`src/rtl/lsu.sv`:
```
// rtl/lsu.sv - load/store unit: one data-memory transaction at a time over req/gnt/rvalid
//
// Ports:
//   clk, rst                 clock, asynchronous active-high reset
//   req_valid/req_ready      operation handshake from the execute stage
//   req_load/req_store       operation kind (mutually exclusive)
//   req_funct3               RV32I load/store width/sign encoding
//   req_addr, req_wdata      effective address and store data
//   req_rd                   load destination register
//   mem_req/mem_we/mem_addr/mem_be/mem_wdata   bus request (word address, lane enables)
//   mem_gnt, mem_rvalid, mem_rdata             bus grant and read return
//   resp_valid               one-cycle completion pulse
//   resp_rdata, resp_rd      extended load data and destination (0 for stores)
//   resp_misaligned          alignment fault
//   resp_fault               illegal funct3 or bus timeout
//   busy                     transaction in flight
module lsu #(
    parameter int unsigned TIMEOUT_CYCLES = 255
) (
    input  logic        clk,
    input  logic        rst,
    input  logic        req_valid,
    output logic        req_ready,
    input  logic        req_load,
    input  logic        req_store,
    input  logic [2:0]  req_funct3,
    input  logic [31:0] req_addr,
    input  logic [31:0] req_wdata,
    input  logic [4:0]  req_rd,
    output logic        mem_req,
    output logic        mem_we,
    output logic [31:0] mem_addr,
    output logic [3:0]  mem_be,
    output logic [31:0] mem_wdata,
    input  logic        mem_gnt,
    input  logic        mem_rvalid,
    input  logic [31:0] mem_rdata,
    output logic        resp_valid,
    output logic [31:0] resp_rdata,
    output logic [4:0]  resp_rd,
    output logic        resp_misaligned,
    output logic        resp_fault,
    output logic        busy
);

    localparam int CW = $clog2(TIMEOUT_CYCLES + 1);

    typedef enum logic [1:0] {IDLE, REQ, WAIT, DONE} state_t;

    state_t        state;
    logic [CW-1:0] tcnt;
    logic [2:0]    op_funct3;
    logic [1:0]    op_off;
    logic          op_store;
    logic [4:0]    op_rd;

    logic        accept;
    logic        illegal_f3;
    logic        misaligned;
    logic [3:0]  be_base;
    logic [31:0] wdata_lanes;
    logic [31:0] shifted;
    logic [31:0] load_ext;
    logic        timeout_hit;

    assign accept = req_valid & req_ready & (req_load | req_store);

    // Loads accept 000/001/010/100/101; stores only 000/001/010.
    assign illegal_f3 = (req_funct3 == 3'b011) | (req_funct3[2:1] == 2'b11)
                      | (req_store & req_funct3[2]);

    assign misaligned = ((req_funct3[1:0] == 2'b01) & req_addr[0])
                      | ((req_funct3[1:0] == 2'b10) & (req_addr[1:0] != 2'b00));

    always_comb begin
        be_base     = 4'b1111;
        wdata_lanes = req_wdata;
        case (req_funct3[1:0])
            2'b00: begin
                be_base     = 4'b0001;
                wdata_lanes = {4{req_wdata[7:0]}};
            end
            2'b01: begin
                be_base     = 4'b0011;
                wdata_lanes = {2{req_wdata[15:0]}};
            end
            default: ;
        endcase
    end

    assign shifted = mem_rdata >> {op_off, 3'b000};

    always_comb begin
        load_ext = shifted;
        case (op_funct3)
            3'b000:  load_ext = {{24{shifted[7]}}, shifted[7:0]};
            3'b001:  load_ext = {{16{shifted[15]}}, shifted[15:0]};
            3'b100:  load_ext = {24'h0, shifted[7:0]};
            3'b101:  load_ext = {16'h0, shifted[15:0]};
            default: load_ext = shifted;
        endcase
    end

    // The budget spans REQ and WAIT together, so a grant that lands on the
    // last counted cycle leaves no WAIT cycles; >= covers that overshoot.
    assign timeout_hit = (tcnt >= CW'(TIMEOUT_CYCLES - 1));

    assign busy = (state != IDLE);

    always_ff @(posedge clk or posedge rst) begin
        if (rst) begin
            state           <= IDLE;
            tcnt            <= '0;
            op_funct3       <= '0;
            op_off          <= '0;
            op_store        <= 1'b0;
            op_rd           <= '0;
            req_ready       <= 1'b1;
            mem_req         <= 1'b0;
            mem_we          <= 1'b0;
            mem_addr        <= '0;
            mem_be          <= '0;
            mem_wdata       <= '0;
            resp_valid      <= 1'b0;
            resp_rdata      <= '0;
            resp_rd         <= '0;
            resp_misaligned <= 1'b0;
            resp_fault      <= 1'b0;
        end else begin
            resp_valid <= 1'b0;
            case (state)
                IDLE: begin
                    if (accept) begin
                        req_ready <= 1'b0;
                        tcnt      <= '0;
                        op_funct3 <= req_funct3;
                        op_off    <= req_addr[1:0];
                        op_store  <= req_store;
                        op_rd     <= req_rd;
                        if (illegal_f3 || misaligned) begin
                            state           <= DONE;
                            resp_valid      <= 1'b1;
                            resp_rdata      <= '0;
                            resp_rd         <= req_store ? 5'd0 : req_rd;
                            resp_fault      <= illegal_f3;
                            resp_misaligned <= ~illegal_f3;
                        end else begin
                            state     <= REQ;
                            mem_req   <= 1'b1;
                            mem_we    <= req_store;
                            mem_addr  <= {req_addr[31:2], 2'b00};
                            mem_be    <= be_base << req_addr[1:0];
                            mem_wdata <= req_store ? wdata_lanes : 32'h0;
                        end
                    end
                end
                REQ: begin
                    tcnt <= tcnt + 1'b1;
                    if (mem_gnt) begin
                        mem_req <= 1'b0;
                        if (op_store) begin
                            state           <= DONE;
                            resp_valid      <= 1'b1;
                            resp_rdata      <= '0;
                            resp_rd         <= '0;
                            resp_fault      <= 1'b0;
                            resp_misaligned <= 1'b0;
                        end else begin
                            state <= WAIT;
                        end
                    end else if (timeout_hit) begin
                        mem_req         <= 1'b0;
                        state           <= DONE;
                        resp_valid      <= 1'b1;
                        resp_rdata      <= '0;
                        resp_rd         <= op_store ? 5'd0 : op_rd;
                        resp_fault      <= 1'b1;
                        resp_misaligned <= 1'b0;
                    end
                end
                WAIT: begin
                    tcnt <= tcnt + 1'b1;
                    if (mem_rvalid) begin
                        state           <= DONE;
                        resp_valid      <= 1'b1;
                        resp_rdata      <= load_ext;
                        resp_rd         <= op_rd;
                        resp_fault      <= 1'b0;
                        resp_misaligned <= 1'b0;
                    end else if (timeout_hit) begin
                        state           <= DONE;
                        resp_valid      <= 1'b1;
                        resp_rdata      <= '0;
                        resp_rd         <= op_rd;
                        resp_fault      <= 1'b1;
                        resp_misaligned <= 1'b0;
                    end
                end
                DONE: begin
                    state     <= IDLE;
                    req_ready <= 1'b1;
                end
                default: state <= IDLE;
            endcase
        end
    end

endmodule

```
`config.mk`:
```
export PLATFORM = asap7
export DESIGN_NAME = lsu
export DESIGN_NICKNAME = d
export VERILOG_FILES = /design/src/rtl/lsu.sv
export SDC_FILE = /design/constraint.sdc
export NUM_CORES = 1
export LEC_CHECK = 0
export BUFFER_PORTS_ARGS = -buffer_cell BUFx2_ASAP7_75t_R
export CAP_MARGIN = 10
export CORE_AREA = 0.5 0.5 16.8 17
export CORNER = TC
export DETAILED_ROUTE_END_ITERATION = 7
export DIE_AREA = 0 0 17.3 17.5
export GPL_TIMING_DRIVEN = 0
export SYNTH_ARGS = -nofsm -noshare
export SYNTH_HDL_FRONTEND = slang
export SYNTH_SLANG_ARGS = --single-unit
```
`constraint.sdc`:
```
# times in ps, capacitances in fF
create_clock -name clk -period 660 [get_ports clk]
set_input_delay 132 -clock clk [delete_from_list [all_inputs] [get_ports clk]]
set_output_delay 132 -clock clk [all_outputs]
set_load 2 [all_outputs]
```
==> results of run 1 <==
==> metrics by stage <==
stage	util, %	worst slack, ps	TNS [ps]	total power, uW	area [um2]
global route	51.05	303.8	0	477.5	134.4
CTS	51.05	313.3	0	465.1	134.4
floorplan	-	33.19	0	208.9	109.4
finish	51.05	316.6	0	462.6	134.4
detailed placement	49.22	247.2	0	235.8	129.6
global placement	48.88	-134.8	-134.8	234.7	128.7
==> sequential cells by signal, indices dropped and copies added, names as in the netlist <==
name / cells
mem_addr: 30
mem_be: 4
mem_req: 1
mem_wdata: 32
mem_we: 1
op_funct3: 3
op_off: 2
op_rd: 5
op_store: 1
req_ready: 1
resp_fault: 1
resp_misaligned: 1
resp_rd: 5
resp_rdata: 32
resp_valid: 1
state: 2
tcnt: 8
==> logic make-up after synthesis <==
family / Yosys count
AOI/OAI and AO/OA: 244
xor gates and xnor gates: 2
buffers and inverters: 205
DFF: 130
other: 2
and+or+nand+nor: 183
==> power by group <==
| group | total [uW] | switching, uW | leakage (uW) | internal [uW] |
|---|---|---|---|---|
| registers | 158 | 2.69 | 0.0203 | 155 |
| logic | 74.3 | 39.8 | 0.0877 | 34.4 |
| clock network | 230 | 103 | 0.00684 | 128 |
==> area by class of cell <==
| cell class | instances | area [um2] | area share (%) |
|---|---|---|---|
| clock buffer | 20 | 3.849 | 2.863 |
| tie | 132 | 5.774 | 4.295 |
| sequential | 130 | 49.28 | 36.66 |
| tap | 120 | 3.499 | 2.603 |
| clock inverter | 11 | 0.9623 | 0.7158 |
| multi-input combinational | 429 | 43.39 | 32.28 |
| buffer | 49 | 4.082 | 3.037 |
| timing repair buffer | 219 | 16.69 | 12.42 |
| inverter | 156 | 6.896 | 5.130 |
==> path summary, 6_finish.rpt <==
check / start / slack, ps / cells after the start / endpoint
min in group asynchronous: rst / 60 / 2 / mem_addr[13]
max in group asynchronous: rst / 429 / 4 / req_ready
hold / removal: mem_be[0] / 56 / 1 / mem_be[0]
setup / recovery: state[1] / 317 / 3 / busy
setup reg to reg: state[1] / 336 / 8 / mem_wdata[6]
hold reg to reg: mem_be[0] / 56 / 1 / mem_be[0]
==> worst register-to-register path, stage delays in order, from the launching register on <==
cell,delay [ps]
DFFASRHQNx1,54
BUFx3,30
NAND2x2,15
OR4x1,39
BUFx3,28
AOI21x1,40
AND2x2,43
BUFx3,32
AO22x2,26
==> routing by layer <==
layer,wire (um),track usage [%],up-vias
M7,0,0,-
M6,0,0,0
M5,118,3.123,2
M4,240,3.044,161
M3,1160,18.61,532
M2,995,24.77,4520
M1,-,-,3138
==> placed cells by master (no fill, tap or decap), types with 3 or more instances in the layout <==
| master | count |
|---|---|
| OA21x2 | 49 |
| OA211x2 | 29 |
| INVx1 | 153 |
| OR4x1 | 6 |
| BUFx10 | 18 |
| AO22x1 | 5 |
| NAND2x1 | 40 |
| TIEHIx1 | 130 |
| OR3x1 | 25 |
| AO22x2 | 20 |
| AND2x2 | 44 |
| AO21x1 | 82 |
| BUFx3 | 5 |
| INVx4 | 6 |
| OR2x2 | 36 |
| BUFx2 | 256 |
| AOI21x1 | 10 |
| BUFx6f | 6 |
| DFFASRHQNx1 | 130 |
| INVx3 | 3 |
| AO32x1 | 16 |
| AO32x2 | 10 |
| INVx5 | 3 |
| AND3x1 | 19 |
| OAI22x1 | 10 |
| NOR2x1 | 5 |
| AND4x1 | 5 |
| OAI21x1 | 10 |
==> metrics.yaml, run 1 <==
critical_path:
  worstSetupStartpointType: "flip-flop"
  path_cells: "BUFx3 > NAND2x2 > BUFx2"
  critPathCaptureType: "output port"
  critPathRequiredTime_ps: 528
  critical_path_class: "reg -> out"
  cp_num_buf_inv: 2
  crit_fanout: 9
  path_delay_family: "buffers and inverters"
  critPathMaxStageDelay_ps: 55
  cpMaxStageDelayCell: "DFFASRHQNx1"
  crit_arrival_ps: 211
clock_tree:
  cts_tree: "built"
  numCtsBuffers: 17
  max-clock-path-buffers: 2
  holdBufCountCts: 0
  clk_pin_slew_ps: 15
  root_buffer: "BUFx4"
  cts.sinks: 130
  h-tree-depth: 4
  post-cts-setup-buffers: 0
  clk-insertion-delay-late_ps: 86
  post_cts_resized: 0
yosys:
  synth-seq-cells: 130
  synth_area_leaders: "DFFASRHQNx1 (48%), AO21x1 (6.9%), INVx1 (6.5%)"
  ys_types: 33
  synthXorXnorAreaFrac_pct: 0.3093
  synthFlopType: "DFFASRHQNx1"
  yosys_warnings: 1
  synth_common_cells: "INVx1 (154), DFFASRHQNx1 (130), AO21x1 (82)"
  syn_area_um2: 103.7
  syn_inst: 766
  yosysTopAreaCellShare_pct: 47.53
  synth_most_common_cell: "INVx1"
  synth_area_leader_cell: "DFFASRHQNx1"
  synth_compound_area_share_pct: 25.63
  async_flop_share_pct: 100.0
  seq_area_frac_synth_pct: 47.53
  synthSimpleGateAreaFrac_pct: 15.90
  synthAdderAreaFrac_pct: 0
  synth_comb_area_leader: "compound AO/OA/AOI/OAI gates"
  synth_area_per_cell_um2: 0.1354
placement:
  hpwl_mm: 1.947
  place_inst: 1235
  gp_congestion: 0.5706
  portBuffers: 217
detailed_routing:
  num_vias: 8353
  via_per_inst: 6.598
  drcViolationCount: 0
  ant_nets: 0
  post_drt_wl_per_cell_um: 1.987
  routed_wl_mm: 2.515
  drtIter0Drc: 188
  first_pass_iters: 4
sta:
  rsz0062_at_grt: "no"
  fin_crit_sh_pct: 52.03
  hold_viol_final: 0
  period_minus_slack_ps: 343.4
  hold-worst-slack_ps: 56.46
  max_freq_mhz: 2912
  worst_slew_pin_slew_ps: 114.8
  skew_ps: 8.632
  setup_violations: 0
  relSlewSlack_pct: 64.12
  slew_violations: 0
worst_hold_path:
  hp-class: "reg -> reg"
die:
  initial_core_util_pct: 39.38
  fp.dieW_um: 17.30
  core_area_um2: 263.3
  die_area_um2: 302.8
  rows: 60
  io_pins: 223
  die_y_um: 17.50
grt:
  grt_start_max_net_pins: 58
  grt_first_pass_wirelength_mm: 3.861
  grt_use_total_pct: 10.02
  grt_overflow: 0
  first_global_vias: 7439
cells_and_area:
  syn2layout_area_growth_pct: 29.64
  diodes: 0
  nNetsFinal: 1245
  nFillCells: 1534
  instances_no_fill: 1266
  drive_above_1_share_pct: 43.28
power_and_ir_drop:
  p_leak_uw: 0.1149
  powerDensity_mw_per_mm2: 3441
  ir_drop_uv: 1524
outcome:
  status: "complete, no violations"
run:
  drv_cap: 0
Power figures use the tool's default switching activity.
==> run 2: changes to the inputs <==
- ABC_AREA: not set -> 1
- CORE_AREA: 0.5 0.5 16.8 17 -> 0.5 0.5 17.2 17.4
- DIE_AREA: 0 0 17.3 17.5 -> 0 0 17.7 17.9
- PLACE_DENSITY: not set -> 0.66
- clock period: 660 -> 280 ps (I/O delays scaled with it)
==> run 2 against run 1 <==
Via count is 3.0% higher. Sequential share of layout area decreased by 2.7 points. Register-to-register slack lost 320 ps. Clock-buffer cell count increased by 7. Worst setup slack lost 310 ps. Design area up 8.0%. Final cell count rose by 7.7%. Clock skew shrank 3.7 ps. Die area up 4.7%. Total power grew to 7.2 times the previous value. Critical path type unchanged.
==> metrics.yaml, run 2 <==
outcome:
  status: "complete, no violations"
placement:
  post-place-ws_ps: -53.36
  place_area_um2: 136.0
  place_inst: 1291
  gp_congestion: 0.5500
  portBuffers: 218
  hpwl_mm: 1.994
yosys:
  async_flop_share_pct: 100.0
  ys_types: 33
  yosysTopAreaCellShare_pct: 44.86
  syn_area_um2: 109.9
  seq_area_frac_synth_pct: 44.86
  synth_most_common_cell: "INVx1"
  syn_inst: 817
  synthFlopType: "DFFASRHQNx1"
  synth_area_leader_cell: "DFFASRHQNx1"
  synth_area_per_cell_um2: 0.1345
  synth-seq-cells: 130
  synth_common_cells: "INVx1 (151), DFFASRHQNx1 (130), OAI21x1 (96)"
  yosys_warnings: 1
  synth_area_leaders: "DFFASRHQNx1 (45%), OAI21x1 (10%), AO21x1 (6.4%)"
critical_path:
  worstSetupStartpointType: "flip-flop"
  critical_path_class: "reg -> out"
  crit_fanout: 4
  worstReg2RegEnd: "mem_wdata[10]"
  crit_path_start: "state[0]"
  reg2reg_from: "state[0]"
  crit_arrival_ps: 219
  reg2reg_depth: 9
  critPathRequiredTime_ps: 224
  critPathCaptureType: "output port"
  reg2reg_slack_ps: 12
clock_tree:
  root_buffer: "BUFx4"
  h-tree-depth: 4
  cts.sinks: 130
  clk_pin_slew_ps: 15
  clk-insertion-delay-late_ps: 83
  cts_tree: "built"
  max-clock-path-buffers: 2
  numCtsBuffers: 17
die:
  io_pins: 223
  rows: 62
  initial_core_util_pct: 39.46
  core_area_um2: 278.4
  fp.dieW_um: 17.70
  die_y_um: 17.90
  die_area_um2: 316.8
cells_and_area:
  nFillCells: 1535
  nNetsFinal: 1338
  mostFrequentLayoutCells: "BUFx2 (276), INVx1 (150), DFFASRHQNx1 (130), TIEHIx1 (130), OAI21x1 (96)"
  top_regs: "mem_wdata x32, resp_rdata x32, mem_addr x30"
  multi_input_area_um2: 49.05
  drive_above_1_share_pct: 34.35
  layout_commonest_cell: "BUFx2"
  diodes: 0
  instances_no_fill: 1364
  regArea_um2: 49.28
  syn2layout_area_growth_pct: 32.18
  fin_area_um2: 145.2
detailed_routing:
  drcViolationCount: 0
  post_drt_wl_per_cell_um: 1.894
  ant_nets: 0
  drtIter0Drc: 128
  first_pass_iters: 3
  via_per_inst: 6.310
  routed_wl_mm: 2.583
  num_vias: 8607
grt:
  first_global_vias: 8020
  grt_overflow: 0
  grt_use_total_pct: 10.01
  grt_start_max_net_pins: 48
  grt_first_pass_wirelength_mm: 4.057
worst_hold_path:
  holdPathStages: 3
  hp-start: "req_addr[4]"
  hold-path-endpoint: "mem_addr[4]"
  hp-class: "in -> reg"
sta:
  hold_viol_final: 0
  relSlewSlack_pct: 62.86
  fin_ws_ps: 4.543
  fin_tns_setup_ps: 0
  fin_crit_sh_pct: 98.38
  rsz0062_at_grt: "yes"
  skew_ps: 4.959
  max_freq_mhz: 3630
  setup_violations: 0
  period_minus_slack_ps: 275.5
  slew_violations: 0
  worst_slew_pin_slew_ps: 118.8
power_and_ir_drop:
  p_leak_uw: 0.1041
  powerDensity_mw_per_mm2: 23080
  ir_drop_uv: 10370
  p_total_uw: 3352
run:
  drv_cap: 0
[run 2: cell types whose count changed in the layout (fill, tap and decap cells not counted), sizes merged, moves of 12 or more]
cell,before,now
NAND2,42,65
AO32,26,3
OAI21,10,96
OA21,49,28
AND2,44,20
NOR2,5,57
NAND3,0,12
OAI22,10,27
OA211,29,8
AND3,19,41
OR2,36,7
BUF,288,337
AO22,25,1
OR3,25,11
[run 2: final cells by class]
class,instances,area share [%]
Tap cell,124,2.490
Inverter,160,5.000
Clock buffer,27,3.504
Multi-Input combinational cell,476,33.78
Buffer,49,3.183
Clock inverter,5,0.2711
Sequential cell,130,33.94
Tie cell,132,3.976
Timing Repair Buffer,261,13.87
[run 2: where the power goes]
| group | leakage, uW | switching, uW | internal (uW) |
|---|---|---|---|
| registers | 0.0209 | 139 | 860 |
| clock network | 0.00792 | 223 | 376 |
| logic | 0.0752 | 1010 | 742 |
[run 2: kinds of logic (layout without fill, tap and decap cells)]
| family | after synthesis | count (layout) | synth area share (%) |
|---|---|---|---|
| flops | 130 | 130 | 44.86 |
| xor+xnor | 2 | 2 | 0.2920 |
| buf+inv | 209 | 502 | 10.52 |
| other cells | 2 | 132 | 0.07963 |
| compound gates | 260 | 260 | 25.92 |
| simple gates | 214 | 214 | 18.33 |
[run 2: routing by layer]
| layer | vias to the layer above | routed length [um] | GRT usage, % |
|---|---|---|---|
| M7 | - | 0 | 0 |
| M6 | 2 | 0 | 0 |
| M5 | 4 | 99 | 2.793 |
| M4 | 130 | 251 | 3.790 |
| M3 | 524 | 1252 | 19.80 |
| M2 | 4639 | 980 | 22.84 |
| M1 | 3308 | - | - |
[run 2: worst max path at each step]
| stage | to | slack [ps] | depth (start not counted) |
|---|---|---|---|
| finish | busy | 5 | 4 |
| global route | busy | -5 | 4 |
| CTS | busy | 0.2 | 4 |
| detailed placement | mem_wdata[11] | -53 | 10 |
| global placement | mem_wdata[10] | -54 | 10 |
| floorplan | resp_rdata[0] | 0.7 | 7 |
[run 2: worst max-delay path: stages (launching register included)]
cell and delay (ps):
DFFASRHQNx1 61, BUFx6f 24, AND2x4 23, INVx5 11
BUFx6f 17
[run 2: metrics by stage]
stage          hold WS, ps  utilization, %
6_report             5.426           52.16
5_1_grt            0.04623           52.16
4_1_cts             0.1412           51.67
3_5_place_dp         56.79           48.84
3_3_place_gp         56.10           48.52
2_1_floorplan        54.04               -
[run 2: repair_timing]
| action | 4_1_cts | 5_1_grt |
|---|---|---|
| pin swaps | 2 | 2 |
| gates cloned | 0 | 0 |
| endpoints found under the setup margin | 70 | 51 |
| setup buffers | 10 | 3 |
| resized for setup | 9 | 8 |
| hold endpoints to repair | 52 | 13 |
| hold buffers | 16 | 12 |
==> run 3: changes to the inputs <==
- BUFFER_PORTS_ARGS: -buffer_cell BUFx2_ASAP7_75t_R -> not set
- DONT_BUFFER_PORTS: not set -> 1
- PLACE_DENSITY: 0.66 -> not set
==> run 3 against run 2 <==
Worst setup slack improved by 1.6 ps. Die area is the same. Utilization fell by 2.9 points. Combinational power is 11% lower. Worst hold slack worse by 2.0 ps. Routed wire length is 1.6% higher. Register-to-register slack got worse by 5 ps. Critical endpoint is now tcnt[6]. Largest power group unchanged.
==> metrics.yaml, run 3 (synthesis gave the netlist of run 2 again) <==
die:
  die_y_um: 17.90
  io_pins: 223
  die_area_um2: 316.8
  initial_core_util_pct: 39.46
  fp.dieW_um: 17.70
  core_area_um2: 278.4
  rows: 62
grt:
  grt_overflow: 0
  grt_start_max_net_pins: 57
  first_global_vias: 7709
  grt_first_pass_wirelength_mm: 3.999
  grt_use_total_pct: 9.976
clock_tree:
  root_buffer: "BUFx4"
  clk_pin_slew_ps: 15
  cts.sinks: 130
  clk-insertion-delay-late_ps: 84
  cts_tree: "built"
  numCtsBuffers: 17
  h-tree-depth: 4
  max-clock-path-buffers: 2
sta:
  fin_crit_sh_pct: 97.81
  setup_violations: 0
  period_minus_slack_ps: 273.9
  worst_slew_pin_slew_ps: 191.1
  hold_viol_final: 0
  fin_ws_ps: 6.146
  relSlewSlack_pct: 40.28
  max_freq_mhz: 3652
  fin_tns_setup_ps: 0
  skew_ps: 4.630
  slew_violations: 0
power_and_ir_drop:
  p_total_uw: 3099
  powerDensity_mw_per_mm2: 22580
  ir_drop_uv: 8761
  p_leak_uw: 0.09425
cells_and_area:
  top_regs: "mem_wdata x32, resp_rdata x32, mem_addr x30"
  nNetsFinal: 1236
  diodes: 0
  layout_commonest_cell: "BUFx2"
  drive_above_1_share_pct: 28.56
  syn2layout_area_growth_pct: 24.92
  mostFrequentLayoutCells: "BUFx2 (168), INVx1 (149), DFFASRHQNx1 (130), TIEHIx1 (130), OAI21x1 (96)"
  finish.utilization_pct: 49.29
placement:
  hpwl_mm: 1.902
  gp_congestion: 0.5542
  portBuffers: 0
  post-place-ws_ps: -29.94
worst_hold_path:
  hp-class: "in -> reg"
critical_path:
  path_delay_family: "buffers and inverters"
  critPathCaptureType: "flip-flop"
  critPathRequiredTime_ps: 341
  cp_num_buf_inv: 3
  cpMaxStageDelayCell: "DFFASRHQNx1"
  crit_arrival_ps: 335
  crit_fanout: 10
  critPathMaxStageDelay_ps: 60
  critical_path_class: "reg -> reg"
  worstSetupStartpointType: "flip-flop"
  path_cells: "BUFx6f > BUFx3 > XNOR2x2 > BUFx2 > NOR2x1 > AO21x1 > OAI21x1"
detailed_routing:
  ant_nets: 0
  first_pass_iters: 3
  via_per_inst: 6.636
  post_drt_wl_per_cell_um: 2.080
  routed_wl_mm: 2.625
  drcViolationCount: 0
  drtIter0Drc: 189
  num_vias: 8375
outcome:
  status: "complete, no violations"
run:
  drv_cap: 0
## run 3: cell count changes in the layout (fill, tap and decap cells not counted)
cell / before / now
BUFx24: 2 / 1
BUFx8: 2 / 0
INVx6: 0 / 1
INVx2: 5 / 6
INVx1: 150 / 149
BUFx16f: 0 / 1
INVx5: 1 / 5
BUFx2: 276 / 168
BUFx10: 22 / 18
BUFx3: 18 / 24
BUFx4f: 4 / 5
## run 3: report_power, final
| part | internal (uW) | switching (uW) | total, uW | leakage, uW |
|---|---|---|---|---|
| clock network | 308 | 236 | 544 | 0.00695 |
| logic | 590 | 966 | 1560 | 0.0664 |
| registers | 860 | 139 | 1000 | 0.0209 |
| total | 1760 | 1340 | 3100 | 0.0942 |
## run 3: cell type report
type | count | area (um2)
fill | 1515 | 141.2
sequential | 130 | 49.28
multi-input combinational | 476 | 49.05
timing repair buffer | 159 | 12.67
inverter | 160 | 7.275
tie | 132 | 5.774
buffer | 49 | 4.666
clock buffer | 22 | 3.995
tap | 124 | 3.616
clock inverter | 10 | 0.9185
## run 3: timing repair
action / 4_1_cts / 5_1_grt
setup buffers: 8 / 12
pin swaps: 2 / 4
endpoints found under the setup margin: 69 / 98
hold buffers: 112 / 25
resized for setup: 6 / 11
endpoints found under the hold margin: 134 / 25
## run 3: worst paths after layout
check | endpoint | startpoint | cells after the start | slack, ps
max | tcnt[6] | state[1] | 7 | 6
min | resp_rdata[7] | mem_rdata[15] | 4 | 3
max reg2reg | tcnt[6] | state[1] | 7 | 6
min reg2reg | mem_be[1] | mem_be[1] | 1 | 55
max in group asynchronous | mem_wdata[21] | rst | 5 | 152
min in group asynchronous | req_ready | rst | 4 | 13
## run 3: tightest hold or removal path: cells and delay by family
kind	cells	cell delay (ps)
compound gates	4	44
## run 3: routing by layer
layer	share of wire, %	routed length [um]	global-route usage (%)	vias to the layer above
M4	11	292	4.438	135
M6	0	0	0	0
M2	36	939	21.92	4549
M1	-	-	-	3104
M3	49	1295	20.31	587
M5	3.7	97	2.242	0
M7	0	0	0	-
## run 3: through the flow
step | hold slack [ps] | cell area, um2 | instances
floorplan | 54.04 | 115.6 | 947
global placement | 56.23 | 119.2 | 1071
detailed placement | 56.49 | 120.0 | 1073
CTS | 0.2051 | 134.1 | 1225
global route | 0.1211 | 137.2 | 1262
finish | 3.448 | 137.2 | 1262
